==> src/rtl/vu_level_ctrl.sv <==
// ---------------------------------------------------------------------------
// vu_level_ctrl
//
// Frame-synchronous level controller for the VU meter. It sits between the
// UART receiver and the VGA bar renderer.
//
// Each received sample byte is mapped to a bar level in the range 0..BARS.
// The largest level seen during a video frame is kept. At the start of
// vertical blanking that level is committed to the renderer, so the bar only
// changes between frames and never tears. When the signal falls, the bar
// does not drop at once: it decays by one step every DECAY_FRAMES frames.
//
// Optional feature, selected by the macro PEAK_HOLD_EN:
//   defined   - peak is a held peak marker. It holds for HOLD_FRAMES commits
//               and then falls one step per commit, never below the level.
//   undefined - peak simply follows level combinationally.
//
// Ports:
//   clk          in   system clock
//   rst          in   asynchronous reset, active-high
//   rx_data      in   received sample byte, valid while rx_valid=1
//   rx_valid     in   one-cycle strobe from the UART receiver
//   frame_start  in   one-cycle pulse at the start of vertical blanking
//   level        out  committed bar level, 0..BARS
//   level_valid  out  one-cycle pulse each time level is (re)committed
//   peak         out  peak marker level
// ---------------------------------------------------------------------------
module vu_level_ctrl #(
    parameter int DATA_W       = 8,
    parameter int BARS         = 16,
    parameter int LVL_W        = 5,
    parameter int DECAY_FRAMES = 4,
    parameter int HOLD_FRAMES  = 30
) (
    input  logic              clk,
    input  logic              rst,
    input  logic [DATA_W-1:0] rx_data,
    input  logic              rx_valid,
    input  logic              frame_start,
    output logic [LVL_W-1:0]  level,
    output logic              level_valid,
    output logic [LVL_W-1:0]  peak
);

    // Wide enough for (2^DATA_W) * BARS with no overflow.
    localparam int PROD_W = DATA_W + LVL_W + 1;
    localparam int DCNT_W = $clog2(DECAY_FRAMES) + 1;

    typedef enum logic {
        ST_IDLE   = 1'b0,
        ST_COMMIT = 1'b1
    } state_t;

    state_t             state_q, state_d;
    logic               fs_q, fs_d;
    logic [LVL_W-1:0]   pend_q, pend_d;
    logic               seen_q, seen_d;
    logic [LVL_W-1:0]   level_q, level_d;
    logic               level_valid_q, level_valid_d;
    logic [DCNT_W-1:0]  decay_cnt_q, decay_cnt_d;

    // Sample-to-level mapping: ((x+1)*BARS) >> DATA_W.
    // This sends 0x00 to 0 and the all-ones code to exactly BARS.
    logic [PROD_W-1:0]  prod;
    logic [LVL_W-1:0]   target;

    always_comb begin
        prod   = (PROD_W'(rx_data) + PROD_W'(1)) * PROD_W'(BARS);
        target = prod[DATA_W +: LVL_W];
    end

    // frame_start is registered once before the FSM. This makes the commit
    // land two edges after the pulse is sampled. A byte that arrives in the
    // same cycle as the pulse still belongs to the frame being closed.
    always_comb begin
        fs_d = frame_start;
    end

    always_comb begin
        state_d       = state_q;
        pend_d        = pend_q;
        seen_d        = seen_q;
        level_d       = level_q;
        decay_cnt_d   = decay_cnt_q;
        level_valid_d = 1'b0;

        case (state_q)
            ST_IDLE: begin
                if (fs_q) begin
                    state_d = ST_COMMIT;
                end
            end
            ST_COMMIT: begin
                // A pulse seen while committing is dropped (state_d is
                // forced to IDLE regardless of fs_q).
                state_d       = ST_IDLE;
                level_valid_d = 1'b1;
                if (seen_q && (pend_q >= level_q)) begin
                    level_d     = pend_q;
                    decay_cnt_d = '0;
                end else if (decay_cnt_q == DCNT_W'(DECAY_FRAMES - 1)) begin
                    // The decay counter keeps cycling even when the level
                    // is already at 0; only the level saturates.
                    if (level_q != '0) begin
                        level_d = level_q - LVL_W'(1);
                    end
                    decay_cnt_d = '0;
                end else begin
                    decay_cnt_d = decay_cnt_q + DCNT_W'(1);
                end
                pend_d = '0;
                seen_d = 1'b0;
            end
            default: begin
                state_d = ST_IDLE;
            end
        endcase

        // A byte in the COMMIT cycle opens the next frame. It overrides the
        // clear instead of being merged into the frame being committed.
        if (rx_valid) begin
            if (state_q == ST_COMMIT) begin
                pend_d = target;
            end else if (target > pend_q) begin
                pend_d = target;
            end
            seen_d = 1'b1;
        end
    end

    always_ff @(posedge clk or posedge rst) begin
        if (rst) begin
            state_q       <= ST_IDLE;
            fs_q          <= 1'b0;
            pend_q        <= '0;
            seen_q        <= 1'b0;
            level_q       <= '0;
            level_valid_q <= 1'b0;
            decay_cnt_q   <= '0;
        end else begin
            state_q       <= state_d;
            fs_q          <= fs_d;
            pend_q        <= pend_d;
            seen_q        <= seen_d;
            level_q       <= level_d;
            level_valid_q <= level_valid_d;
            decay_cnt_q   <= decay_cnt_d;
        end
    end

    assign level       = level_q;
    assign level_valid = level_valid_q;

`ifdef PEAK_HOLD_EN
    localparam int HCNT_W = $clog2(HOLD_FRAMES) + 1;

    logic [LVL_W-1:0]  peak_q, peak_d;
    logic [HCNT_W-1:0] hold_cnt_q, hold_cnt_d;

    // The marker is evaluated against the level being committed this cycle
    // (level_d), so marker and bar always move together.
    always_comb begin
        peak_d     = peak_q;
        hold_cnt_d = hold_cnt_q;
        if (state_q == ST_COMMIT) begin
            if (level_d >= peak_q) begin
                peak_d     = level_d;
                hold_cnt_d = '0;
            end else if (hold_cnt_q < HCNT_W'(HOLD_FRAMES - 1)) begin
                hold_cnt_d = hold_cnt_q + HCNT_W'(1);
            end else if ((peak_q - LVL_W'(1)) < level_d) begin
                peak_d = level_d;
            end else begin
                peak_d = peak_q - LVL_W'(1);
            end
        end
    end

    always_ff @(posedge clk or posedge rst) begin
        if (rst) begin
            peak_q     <= '0;
            hold_cnt_q <= '0;
        end else begin
            peak_q     <= peak_d;
            hold_cnt_q <= hold_cnt_d;
        end
    end

    assign peak = peak_q;
`else
    assign peak = level_q;
`endif

endmodule
==> config.mk <==
export PLATFORM = ihp-sg13g2
export DESIGN_NAME = vu_level_ctrl
export DESIGN_NICKNAME = d
export VERILOG_FILES = /design/src/rtl/vu_level_ctrl.sv
export SDC_FILE = /design/constraint.sdc
export NUM_CORES = 1
export LEC_CHECK = 0
export BUFFER_PORTS_ARGS = -buffer_cell sg13g2_buf_2
export CAP_MARGIN = 5
export CORE_MARGIN = 25
export CORE_UTILIZATION = 40
export CTS_BUF_LIST = sg13g2_buf_4 sg13g2_buf_8
export CTS_CLUSTER_SIZE = 4
export DETAILED_ROUTE_END_ITERATION = 8
export PLACE_DENSITY = 0.59
export SETUP_SLACK_MARGIN = 0.5
export SLEW_MARGIN = 40
export SYNTH_ARGS = -nofsm -noshare
export SYNTH_HDL_FRONTEND = slang
export SYNTH_SLANG_ARGS = --single-unit
==> constraint.sdc <==
create_clock -name clk -period 1.45 [get_ports clk]
set_input_delay 0 -clock clk [delete_from_list [all_inputs] [get_ports clk]]
set_output_delay 0 -clock clk [all_outputs]
set_load 0.01 [all_outputs]
After elaboration in Yosys (flattened, before gate mapping)
Cells that the tools add are included.
{"block": "word_totals", "regBits": 17, "input_bits": 12, "out_inout_bits": 11}
{"block": "op_classes", "addsub": 3, "order_cmp": 2, "eq_ne": 1, "mux": 14, "bitwise": 1, "reduce_logical": 6}
{"op": "5-bit two-way mux", "n": 7}
{"op": "8-bit by 1-bit adder with 9-bit output (second input constant)", "n": 1}
{"op": "3-bit two-way mux", "n": 2}
{"op": "2-bit nonzero test", "n": 3}
{"op": "5-bit greater-or-equal comparator", "n": 1}
{"op": "5-bit > comparator", "n": 1}
{"op": "5-bit nonzero test", "n": 1}
{"op": "5-bit by 1-bit subtractor with 5-bit output (second input constant)", "n": 1}
{"op": "1-bit two-way mux", "n": 4}
{"op": "3-bit by 1-bit adder with 3-bit output (second input constant)", "n": 1}
{"op": "3-bit by 2-bit equality test with 1-bit output (second input constant)", "n": 1}
{"op": "3-bit AND reduction", "n": 1}
{"op": "1-bit one-hot mux with 2 select lines", "n": 1}
{"op": "1-bit logical AND", "n": 1}
{"op": "1-bit NOT", "n": 1}

Longest topological paths before layout
Gate-level depths: netlist of run 1.
{"block": "logic_depth", "ltp_word": 5, "mapped_depth": 7, "ltp_nobuf": 6}

Worst setup path after synthesis of run 1
OpenSTA, ideal clock, no wires.
{"block": "synth_timing", "path_kind": "flip-flop to flip-flop", "start": "register level_q[0], in the netlist level[0]", "end": "register level_q[3], in the netlist level[3]", "setup_time_ns": 0.138, "t_arrival_ns": 1.067, "required_ns": 1.312, "setup_slack_ns": 0.245, "path_stages_with_launch": 8, "synth_period_minus_slack_ns": 1.205, "path_cell_list": "dfrbpq_1 -> nor2b_1 -> a221oi_1 -> o21ai_1 -> nand3_1 -> buf_1 -> nor4_1 -> a221oi_1"}
{"block": "synth_via", "elab_chain_cells": 4}
{"element": "start: declaration", "line_no": "58", "source": "logic [LVL_W-1:0] level_q, level_d;"}
{"element": "start signal: assignment", "line_no": "145", "source": "level_q <= level_d;"}
{"element": "5-bit by 1-bit subtractor with 5-bit output or 5-bit greater-or-equal comparator (tied branches)", "line_no": "105, 98"}
{"element": "5-bit two-way mux or 1-bit logical AND (tied branches)", "line_no": "104, 98"}
{"element": "5-bit two-way mux or 2-bit nonzero test (tied branches)"}
{"element": "5-bit two-way mux or 3-bit AND reduction (tied branches)"}
Several ways; a longest one is shown, not always the timed one. The select of a mux whose other input is x is not followed.
A chain may end at the register's enable or synchronous reset.

Final worst setup path of run 1
Ends and elaborated chain as after synthesis.

==> results of run 1 <==
where the power goes:
part	switching, mW	internal (mW)
clock network	0.118	0.133
logic	0.312	0.334
registers	0.100	0.800
area by class of cell:
type                            instances  area, um^2
Clock buffer                            5        72.6
Multi-Input combinational cell        105        1090
Timing Repair Buffer                   53         464
Fill cell                             291        2220
Clock inverter                          3        16.3
Inverter                               11        61.7
Sequential cell                        17         846
final timing paths:
| kind | endpoint | cells past startpoint | from | slack, ns |
|---|---|---|---|---|
| max reg2reg | level[3] | 8 | level[0] | 0.29 |
| max in group asynchronous | seen_q | 3 | rst | 1.09 |
| min in group asynchronous | state_q | 2 | rst | 0.04 |
| min | seen_q | 2 | rx_valid | 0.02 |
| max | level[3] | 8 | level[0] | 0.29 |
| min reg2reg | state_q | 1 | fs_q | 0.26 |
registers in the layout, indices dropped and copies added (netlist names):
signal / flops
state_q: 1
level: 5
fs_q: 1
level_valid: 1
pend_q: 5
seen_q: 1
decay_cnt_q: 3
metal layers:
metal / GRT usage, % / vias to the layer above / share of wire, %
Metal1: - / 613 / -
Metal2: 11.2 / 510 / 56
Metal3: 6.01 / 28 / 41
Metal4: 0 / 2 / 2.8
Metal5: 0 / - / 0.12
placed cells by master, fill, tap and decap left out:
master and n:
buf_4 6, or3_2 1, nand4_1 1, mux2_1 1
inv_1 13, dlygate4sd3_1 1, inv_2 1, nand2_2 1
and2_1 6, nor2_1 6, or4_1 2, and3_1 1
nand3b_1 1, a221oi_1 4, nor3_1 7, a21oi_1 6
a22oi_1 3, xnor2_1 1, xor2_1 1, or2_1 2
nand2_1 8, and4_1 1, nand2b_1 8, nor2b_2 3
buf_1 24, o21ai_1 18, nor2b_1 3, a21o_1 6
dfrbpq_1 10, nand3_1 8, nor3_2 1, buf_2 26
dfrbpq_2 7, buf_8 1, nor4_2 3, nor2_2 2
through the flow:
| step | cell area (um^2) | utilization [%] | cells |
|---|---|---|---|
| floorplan | 2020 | - | 142 |
| global placement | 2200 | 46.1 | 162 |
| detailed placement | 2200 | 46.1 | 162 |
| CTS | 2420 | 50.7 | 182 |
| global route | 2550 | 53.5 | 194 |
| finish | 2550 | 53.5 | 194 |
logic make-up after synthesis:
family | after synthesis | share of synthesized area (%)
multiplexers | 1 | 0.908
buffers and inverters | 20 | 6.36
AND/OR/NAND/NOR | 65 | 30.3
XOR/XNOR | 2 | 1.45
AO/OA/AOI/OAI | 37 | 19.3
flip-flops | 17 | 41.7
worst reg2reg max path, stage by stage, from the launching register on:
cell and delay (ns):
dfrbpq_2 0.20, buf_2 0.09, buf_8 0.08, nor4_2 0.03, nor2b_2 0.09, or4_1 0.26, buf_1 0.10, nor4_2 0.12
a221oi_1 0.06
what timing repair did:
action / in CTS / in global routing
hold buffers: 1 / 0
pin swaps: 10 / 12
setup buffers: 11 / 12
endpoints found under the hold margin: 1 / 0
gates resized for setup: 11 / 9
endpoints found under the setup margin: 12 / 12
==> results.sh, run 1 <==
export IMPL_syn_nets=154
export IMPL_start_kind="register"
export IMPL_first_global_vias=1082
export IMPL_initial_core_util_pct=41.9
export IMPL_setup_slack_ns=0.292
export IMPL_hold_class="in2reg"
export IMPL_drcViolationCount=0
export IMPL_synth_most_common_cell="o21ai_1"
export IMPL_worstPathCellList="buf_2 > buf_8 > nor4_2 > nor2b_2 > or4_1 > buf_1 > nor4_2 > a221oi_1"
export IMPL_ys_types=28
export IMPL_p_leak_nw=149
export IMPL_cts_buffer_depth=2
export IMPL_wl_metal4_um=123
export IMPL_die_w_um=121
export IMPL_dp_hpwl_um=3120
export IMPL_fp_dieH_um=121
export IMPL_crit_path_frequent_cell="nor4_2"
export IMPL_setup_viol=0
export IMPL_yosysTopAreaCell="dfrbpq_1"
export IMPL_cp_required_ns=1.51
export IMPL_dr_wl_metal3_um=1780
export IMPL_drtIter0Drc=150
export IMPL_gp_congestion=0.509
export IMPL_synthesis_instances=142
export IMPL_cts_buffers=5
export IMPL_ant_nets=0
export IMPL_status="finished, final reports clean"
export IMPL_max_slew_margin_pct=90.0
export IMPL_grt_max_degree=9
export IMPL_rows=18
export IMPL_clkTransAtPathRegs_ns=0.04
export IMPL_wire_per_inst_um=22.3
export IMPL_yosys_warnings=1
export IMPL_syn_avg_cell_area_um2=14.1
export IMPL_synthTopCellsByCount="o21ai_1, dfrbpq_1, inv_1, nand2_1"
export IMPL_diodes=0
export IMPL_vias=1153
export IMPL_fin_skew_ns=0.00753
export IMPL_seq_area_frac_synth_pct=41.7
export IMPL_cap_violations=0
export IMPL_drv_fanout=0
export IMPL_fin_nets=205
export IMPL_worstPathArrival_ns=1.21
export IMPL_antenna_found_initial=0
export IMPL_metal2_length_um=2410
export IMPL_grt_usage_pct=4.14
export IMPL_finalPower_mw=1.80
export IMPL_portBuffers=22
export IMPL_cts_root_buf="buf_4"
export IMPL_area_growth_pct=27.6
export IMPL_synth_main_ff_cell="dfrbpq_1"
export IMPL_grt_overflow_total=0
export IMPL_grt_pass1_wl_um=6560
export IMPL_cts_sinks=17
export IMPL_clk_latency_ns=0.19
export IMPL_first_pass_iters=4
export IMPL_syn_area_mm2=0.00200
export IMPL_vias_per_cell=5.94
export IMPL_ir_drop_uv=5900
export IMPL_cp_slowest_cell="or4_1"
export IMPL_crit_family="simple AND/OR/NAND/NOR gates"
export IMPL_timing_fmax_mhz=864
export IMPL_maxSlewViolCount=0
export IMPL_crit_buf_inv=3
export IMPL_min_period_ns=1.16
export IMPL_cts_tree="built"
export IMPL_rsz0062_at_grt="true"
export IMPL_nWellTaps=0
export IMPL_synth_seq_cells=17
export IMPL_io_pins=23
export IMPL_period_share_pct=79.8
export IMPL_timing_setup_tns_ns=0
export IMPL_endpoint_kind="register"
export IMPL_core_region_area_mm2=0.00477
export IMPL_path_max_fanout=7
export IMPL_finalHoldViolCount=0
export IMPL_dp_slack_ns=0.211
export IMPL_synth_top_area_share_pct=41.7
export IMPL_htreeDepth=2
export IMPL_ys_top_cells_by_area="dfrbpq_1, o21ai_1, a21o_1"
export IMPL_dieArea_mm2=0.0146
export IMPL_worstSetupPathType="reg2reg"
export IMPL_drive_gt1_share_pct=26.8
export IMPL_powerDensity_mw_per_mm2=705
export IMPL_cpPeakStageDelay_ns=0.26
export IMPL_whs_ns=0.0179
export IMPL_worstMarginPinSlew_ns=0.251
export IMPL_routed_wl_um=4320
Power figures use the tool's default switching activity.
==> inputs of run 2 (changes only) <==
Settings changed: PLACE_DENSITY 0.59 to 0.61.
Clock period 1.45 ns to 1 ns, I/O delays scaled along.
==> run 2 against run 1 <==
The run now ends with setup timing unresolved. First-iteration DRC count decreased by 48%. Wire length increased by 21%. Sequential share of layout area decreased by 5.4 points. Combinational power increased by 120%. Core utilization increased by 11 points. Worst setup slack got worse by 0.48 ns. Design area increased by 20%. Clock skew decreased by 0.0038 ns. Global-route usage increased by 1.1 points. Critical endpoint is now decay_cnt_q[1]. Highest routed layer is now Metal4.
==> results.sh, run 2 (same netlist as run 1, synthesis figures left out) <==
export IMPL_cts_root_buf="buf_4"
export IMPL_switching_share_pct=29.4
export IMPL_cts_tree="built"
export IMPL_cts_sinks=17
export IMPL_grt_overflow_total=0
export IMPL_dp_slack_ns=-0.153
export IMPL_worstMarginPinSlew_ns=0.246
export IMPL_powerDensity_mw_per_mm2=989
export IMPL_p_int_mw=2.13
export IMPL_grt_max_degree=9
export IMPL_ant_nets=0
export IMPL_fp_dieH_um=121
export IMPL_first_pass_iters=4
export IMPL_grt_pass1_wl_um=8040
export IMPL_p_clk_share_pct=12.3
export IMPL_start_kind="register"
export IMPL_wire_per_inst_um=23.6
export IMPL_vias_per_cell=5.83
export IMPL_violations="setup timing"
export IMPL_ir_drop_uv=9390
export IMPL_seq_area_um2=849
export IMPL_dp_cells=197
export IMPL_worstSetupPathType="reg2reg"
export IMPL_clk_latency_ns=0.19
export IMPL_worstPathArrival_ns=1.26
export IMPL_antenna_found_initial=0
export IMPL_hold_class="in2reg"
export IMPL_multi_input_area_mm2=0.00110
export IMPL_timing_fmax_mhz=845
export IMPL_nWellTaps=0
export IMPL_gp_congestion=0.501
export IMPL_endpoint_kind="register"
export IMPL_vias=1294
export IMPL_cts_buffers=5
export IMPL_dieArea_mm2=0.0146
export IMPL_first_global_vias=1280
export IMPL_utilization_pct=64.1
export IMPL_fillers=248
export IMPL_min_period_ns=1.18
export IMPL_portBuffers=22
export IMPL_fin_nets=233
export IMPL_mostFrequentLayoutCells="buf_1, o21ai_1, buf_2"
export IMPL_finalHoldViolCount=0
export IMPL_switchingPower_mw=0.888
export IMPL_drtIter0Drc=78
export IMPL_dp_hpwl_um=3690
export IMPL_cts_buffer_depth=2
export IMPL_grt_usage_pct=5.19
export IMPL_cap_violations=0
export IMPL_core_region_area_mm2=0.00477
export IMPL_period_share_pct=118
export IMPL_initial_core_util_pct=41.9
export IMPL_setup_viol=12
export IMPL_routed_wl_um=5230
export IMPL_whs_ns=0.0233
export IMPL_seqPwrFrac_pct=41.7
export IMPL_layout_commonest_cell="buf_1"
export IMPL_rows=18
export IMPL_diodes=0
export IMPL_drcViolationCount=0
export IMPL_setup_slack_ns=-0.184
export IMPL_status="finished with violations"
export IMPL_drive_gt1_share_pct=29.3
export IMPL_fin_skew_ns=0.00374
export IMPL_htreeDepth=2
export IMPL_drv_fanout=0
export IMPL_stdcell_count=222
export IMPL_max_slew_margin_pct=90.2
export IMPL_p_leak_nw=132
export IMPL_io_pins=23
export IMPL_clkTransAtPathRegs_ns=0.04
export IMPL_cp_required_ns=1.07
export IMPL_area_growth_pct=53.0
export IMPL_die_w_um=121
export IMPL_maxSlewViolCount=0
export IMPL_combPwrFrac_pct=46.1
export IMPL_rsz0062_at_grt="true"
export IMPL_path_max_fanout=8
-- run 2: changes by cell type in the layout (fill, tap and decap cells not counted), moves of 2 or more --
cell,before,now
buf_2,26,18
buf_16,0,2
nor3_1,7,5
nor3_2,1,3
buf_8,1,13
buf_1,24,43
dfrbpq_2,7,9
dfrbpq_1,10,8
buf_4,6,8
-- run 2: final timing paths --
| path | startpoint | endpoint | slack [ns] | cells after the start |
|---|---|---|---|---|
| worst max-delay path | level[0] | decay_cnt_q[1] | -0.18 | 7 |
| worst min-delay path | rx_valid | pend_q[4] | 0.02 | 3 |
| worst max register to register | level[0] | decay_cnt_q[1] | -0.18 | 7 |
| worst min register to register | fs_q | state_q | 0.26 | 1 |
| max in group asynchronous | rst | pend_q[4] | 0.66 | 3 |
| min in group asynchronous | rst | decay_cnt_q[1] | 0.03 | 2 |
-- run 2: metrics by stage --
step                      total power, mW  instance area (um^2)  TNS (ns)
after global routing                 3.21                  3060     -2.75
after CTS                            2.90                  2930    -0.941
after floorplan                      1.78                  2050    -0.413
final                                3.02                  3060     -1.63
after global placement               2.17                  2470    -0.949
after detailed placement             2.20                  2470     -1.28
-- run 2: what timing repair did --
action	4_1_cts	5_1_grt
setup buffers	8	7
gates resized for setup	36	7
endpoints found under the hold margin	1	1
hold buffers	1	1
pin swaps	7	7
setup endpoints to repair	26	26
-- run 2: cell type report --
cell class | count | area share, %
Clock buffer | 5 | 2.37
Clock inverter | 3 | 0.534
Inverter | 11 | 2.14
Multi-Input combinational cell | 105 | 36.1
Sequential cell | 17 | 27.8
Timing Repair Buffer | 81 | 31.0
-- run 2: power groups by stage --
| stage | clock network [mW] | logic [mW] | registers (mW) |
|---|---|---|---|
| 6_report | 0.372 | 1.39 | 1.26 |
| 5_1_grt | 0.418 | 1.52 | 1.27 |
| 4_1_cts | 0.380 | 1.27 | 1.25 |
| 3_5_place_dp | 0 | 0.964 | 1.24 |
| 3_3_place_gp | 0 | 0.930 | 1.24 |
| 2_1_floorplan | 0 | 0.492 | 1.29 |
-- run 2: critical path, cell delays in order (launching register included) --
cell	delay (ns)
dfrbpq_2	0.19
nor2b_2	0.10
a221oi_1	0.10
o21ai_1	0.12
nand3_1	0.17
buf_4	0.15
o21ai_1	0.11
a21o_1	0.13
-- run 2: metal layers --
metal,global-route usage [%],share of wire (%),wire [um]
Metal4,0.329,3.9,204
Metal2,13.9,58,3050
Metal3,7.39,38,1970
Metal5,0,0,0
==> inputs of run 3 (changes only) <==
Settings changed: PLACE_DENSITY 0.61 to 0.68.
==> run 3 against run 2 <==
Fmax is 1.7% lower. Sequential cell count stayed put. The flow still finishes with violations (setup timing). Largest cell class unchanged. Combinational power is 7% higher. Clock skew hardly changed. Largest power group unchanged. Wire length is 3.6% lower.
==> results.sh, run 3 (same netlist as run 1, synthesis figures left out) <==
export IMPL_status="finished with violations"
export IMPL_violations="setup timing"
export IMPL_nWellTaps=0
export IMPL_rows=18
export IMPL_grt_pass1_wl_um=7760
export IMPL_core_region_area_mm2=0.00477
export IMPL_placed_cell_area_mm2=0.00242
export IMPL_finalPower_mw=3.13
export IMPL_mostFrequentLayoutCells="buf_1, buf_2, o21ai_1"
export IMPL_period_share_pct=120
export IMPL_htreeDepth=2
export IMPL_drtIter0Drc=80
export IMPL_wire_per_inst_um=23.7
export IMPL_grt_max_degree=9
export IMPL_cts_tree="built"
export IMPL_fillers=237
export IMPL_cap_violations=0
export IMPL_dr_wl_metal3_um=1820
export IMPL_die_w_um=121
export IMPL_cts_buffers=5
export IMPL_first_global_vias=1240
export IMPL_timing_fmax_mhz=830
export IMPL_grt_usage_pct=4.89
export IMPL_drive_gt1_share_pct=31.0
export IMPL_dieArea_mm2=0.0146
export IMPL_fin_nets=224
export IMPL_powerDensity_mw_per_mm2=1030
export IMPL_dp_slack_ns=-0.142
export IMPL_wl_metal4_um=475
export IMPL_fin_skew_ns=0.00394
export IMPL_grt_overflow_total=0
export IMPL_dp_hpwl_um=3460
export IMPL_max_slew_margin_pct=90.7
export IMPL_worstPathArrival_ns=1.28
export IMPL_routed_wl_um=5040
export IMPL_antenna_found_initial=0
export IMPL_endpoint_kind="register"
export IMPL_multi_input_area_mm2=0.00110
export IMPL_drcViolationCount=0
export IMPL_min_period_ns=1.20
export IMPL_worstSetupPathType="reg2reg"
export IMPL_metal2_length_um=2750
export IMPL_hold_class="in2reg"
export IMPL_postLayoutCellArea_mm2=0.00303
export IMPL_p_leak_nw=136
export IMPL_rsz0062_at_grt="true"
export IMPL_setup_viol=12
export IMPL_setup_slack_ns=-0.205
export IMPL_maxSlewViolCount=0
export IMPL_clk_latency_ns=0.18
export IMPL_cp_required_ns=1.07
export IMPL_area_growth_pct=51.5
export IMPL_seq_area_um2=849
export IMPL_drv_fanout=0
export IMPL_start_kind="register"
export IMPL_first_pass_iters=4
export IMPL_cts_root_buf="buf_4"
export IMPL_path_max_fanout=8
export IMPL_gp_congestion=0.514
export IMPL_finalHoldViolCount=0
export IMPL_worstMarginPinSlew_ns=0.233
export IMPL_diodes=0
export IMPL_io_pins=23
export IMPL_ir_drop_uv=3660
export IMPL_ant_nets=0
export IMPL_initial_core_util_pct=41.9
export IMPL_vias=1289
export IMPL_layout_commonest_cell="buf_1"
export IMPL_fp_dieH_um=121
export IMPL_vias_per_cell=6.05
export IMPL_clkTransAtPathRegs_ns=0.04
export IMPL_cts_buffer_depth=2
export IMPL_portBuffers=22
export IMPL_cts_sinks=17
## run 3: report_power, final
| group | switching (mW) | internal (mW) |
|---|---|---|
| Clock | 0.164 | 0.192 |
| Combinational | 0.596 | 0.896 |
| Sequential | 0.122 | 1.16 |
## run 3: path summary, 6_finish.rpt
kind / start / endpoint / slack [ns] / cells past startpoint
setup / recovery: pend_q[1] / decay_cnt_q[1] / -0.20 / 8
hold / removal: rx_valid / seen_q / 0.01 / 2
setup reg to reg: pend_q[1] / decay_cnt_q[1] / -0.20 / 8
hold reg to reg: fs_q / state_q / 0.26 / 1
max in group asynchronous: rst / level[2] / 0.67 / 3
min in group asynchronous: rst / fs_q / 0.03 / 2
## run 3: critical path, cell delays in order, from the launching register on
cell and delay [ns]:
dfrbpq_2 0.22, buf_1 0.08, nor2b_1 0.07, a221oi_1 0.06, o21ai_1 0.14, nand3_1 0.17
buf_4 0.15, o21ai_1 0.09, a21o_1 0.11
## run 3: layout make-up
class                           count  share of cell area, %
Inverter                           11                   2.16
Clock inverter                      3                  0.540
Multi-Input combinational cell    105                   36.3
Clock buffer                        5                   2.40
Sequential cell                    17                   28.1
Timing Repair Buffer               72                   30.6
## run 3: per-stage QoR
stage / instances / util (%) / setup TNS [ns] / hold slack [ns]
2_1_floorplan: 142 / - / -0.413 / 0.0322
4_1_cts: 210 / 62.2 / -0.947 / 0.00769
6_report: 213 / 63.5 / -1.80 / 0.0122
5_1_grt: 213 / 63.5 / -2.76 / 0.0156
3_5_place_dp: 190 / 50.8 / -0.888 / 0.0914
3_3_place_gp: 190 / 50.8 / -0.623 / 0.0925
## run 3: per-layer routing
layer	part of all wire [%]	vias to the layer above	global-route usage [%]
Metal2	55	572	13.3
Metal5	0	-	0
Metal4	9.4	0	0.723
Metal3	36	65	6.46
Metal1	-	652	-
## run 3: repair_timing
action,CTS,global route
gates resized for setup,37,9
pin swaps,11,10
setup buffers,11,3
hold endpoints to repair,1,0
hold buffers,1,0
endpoints found under the setup margin,25,26
cloned,0,0
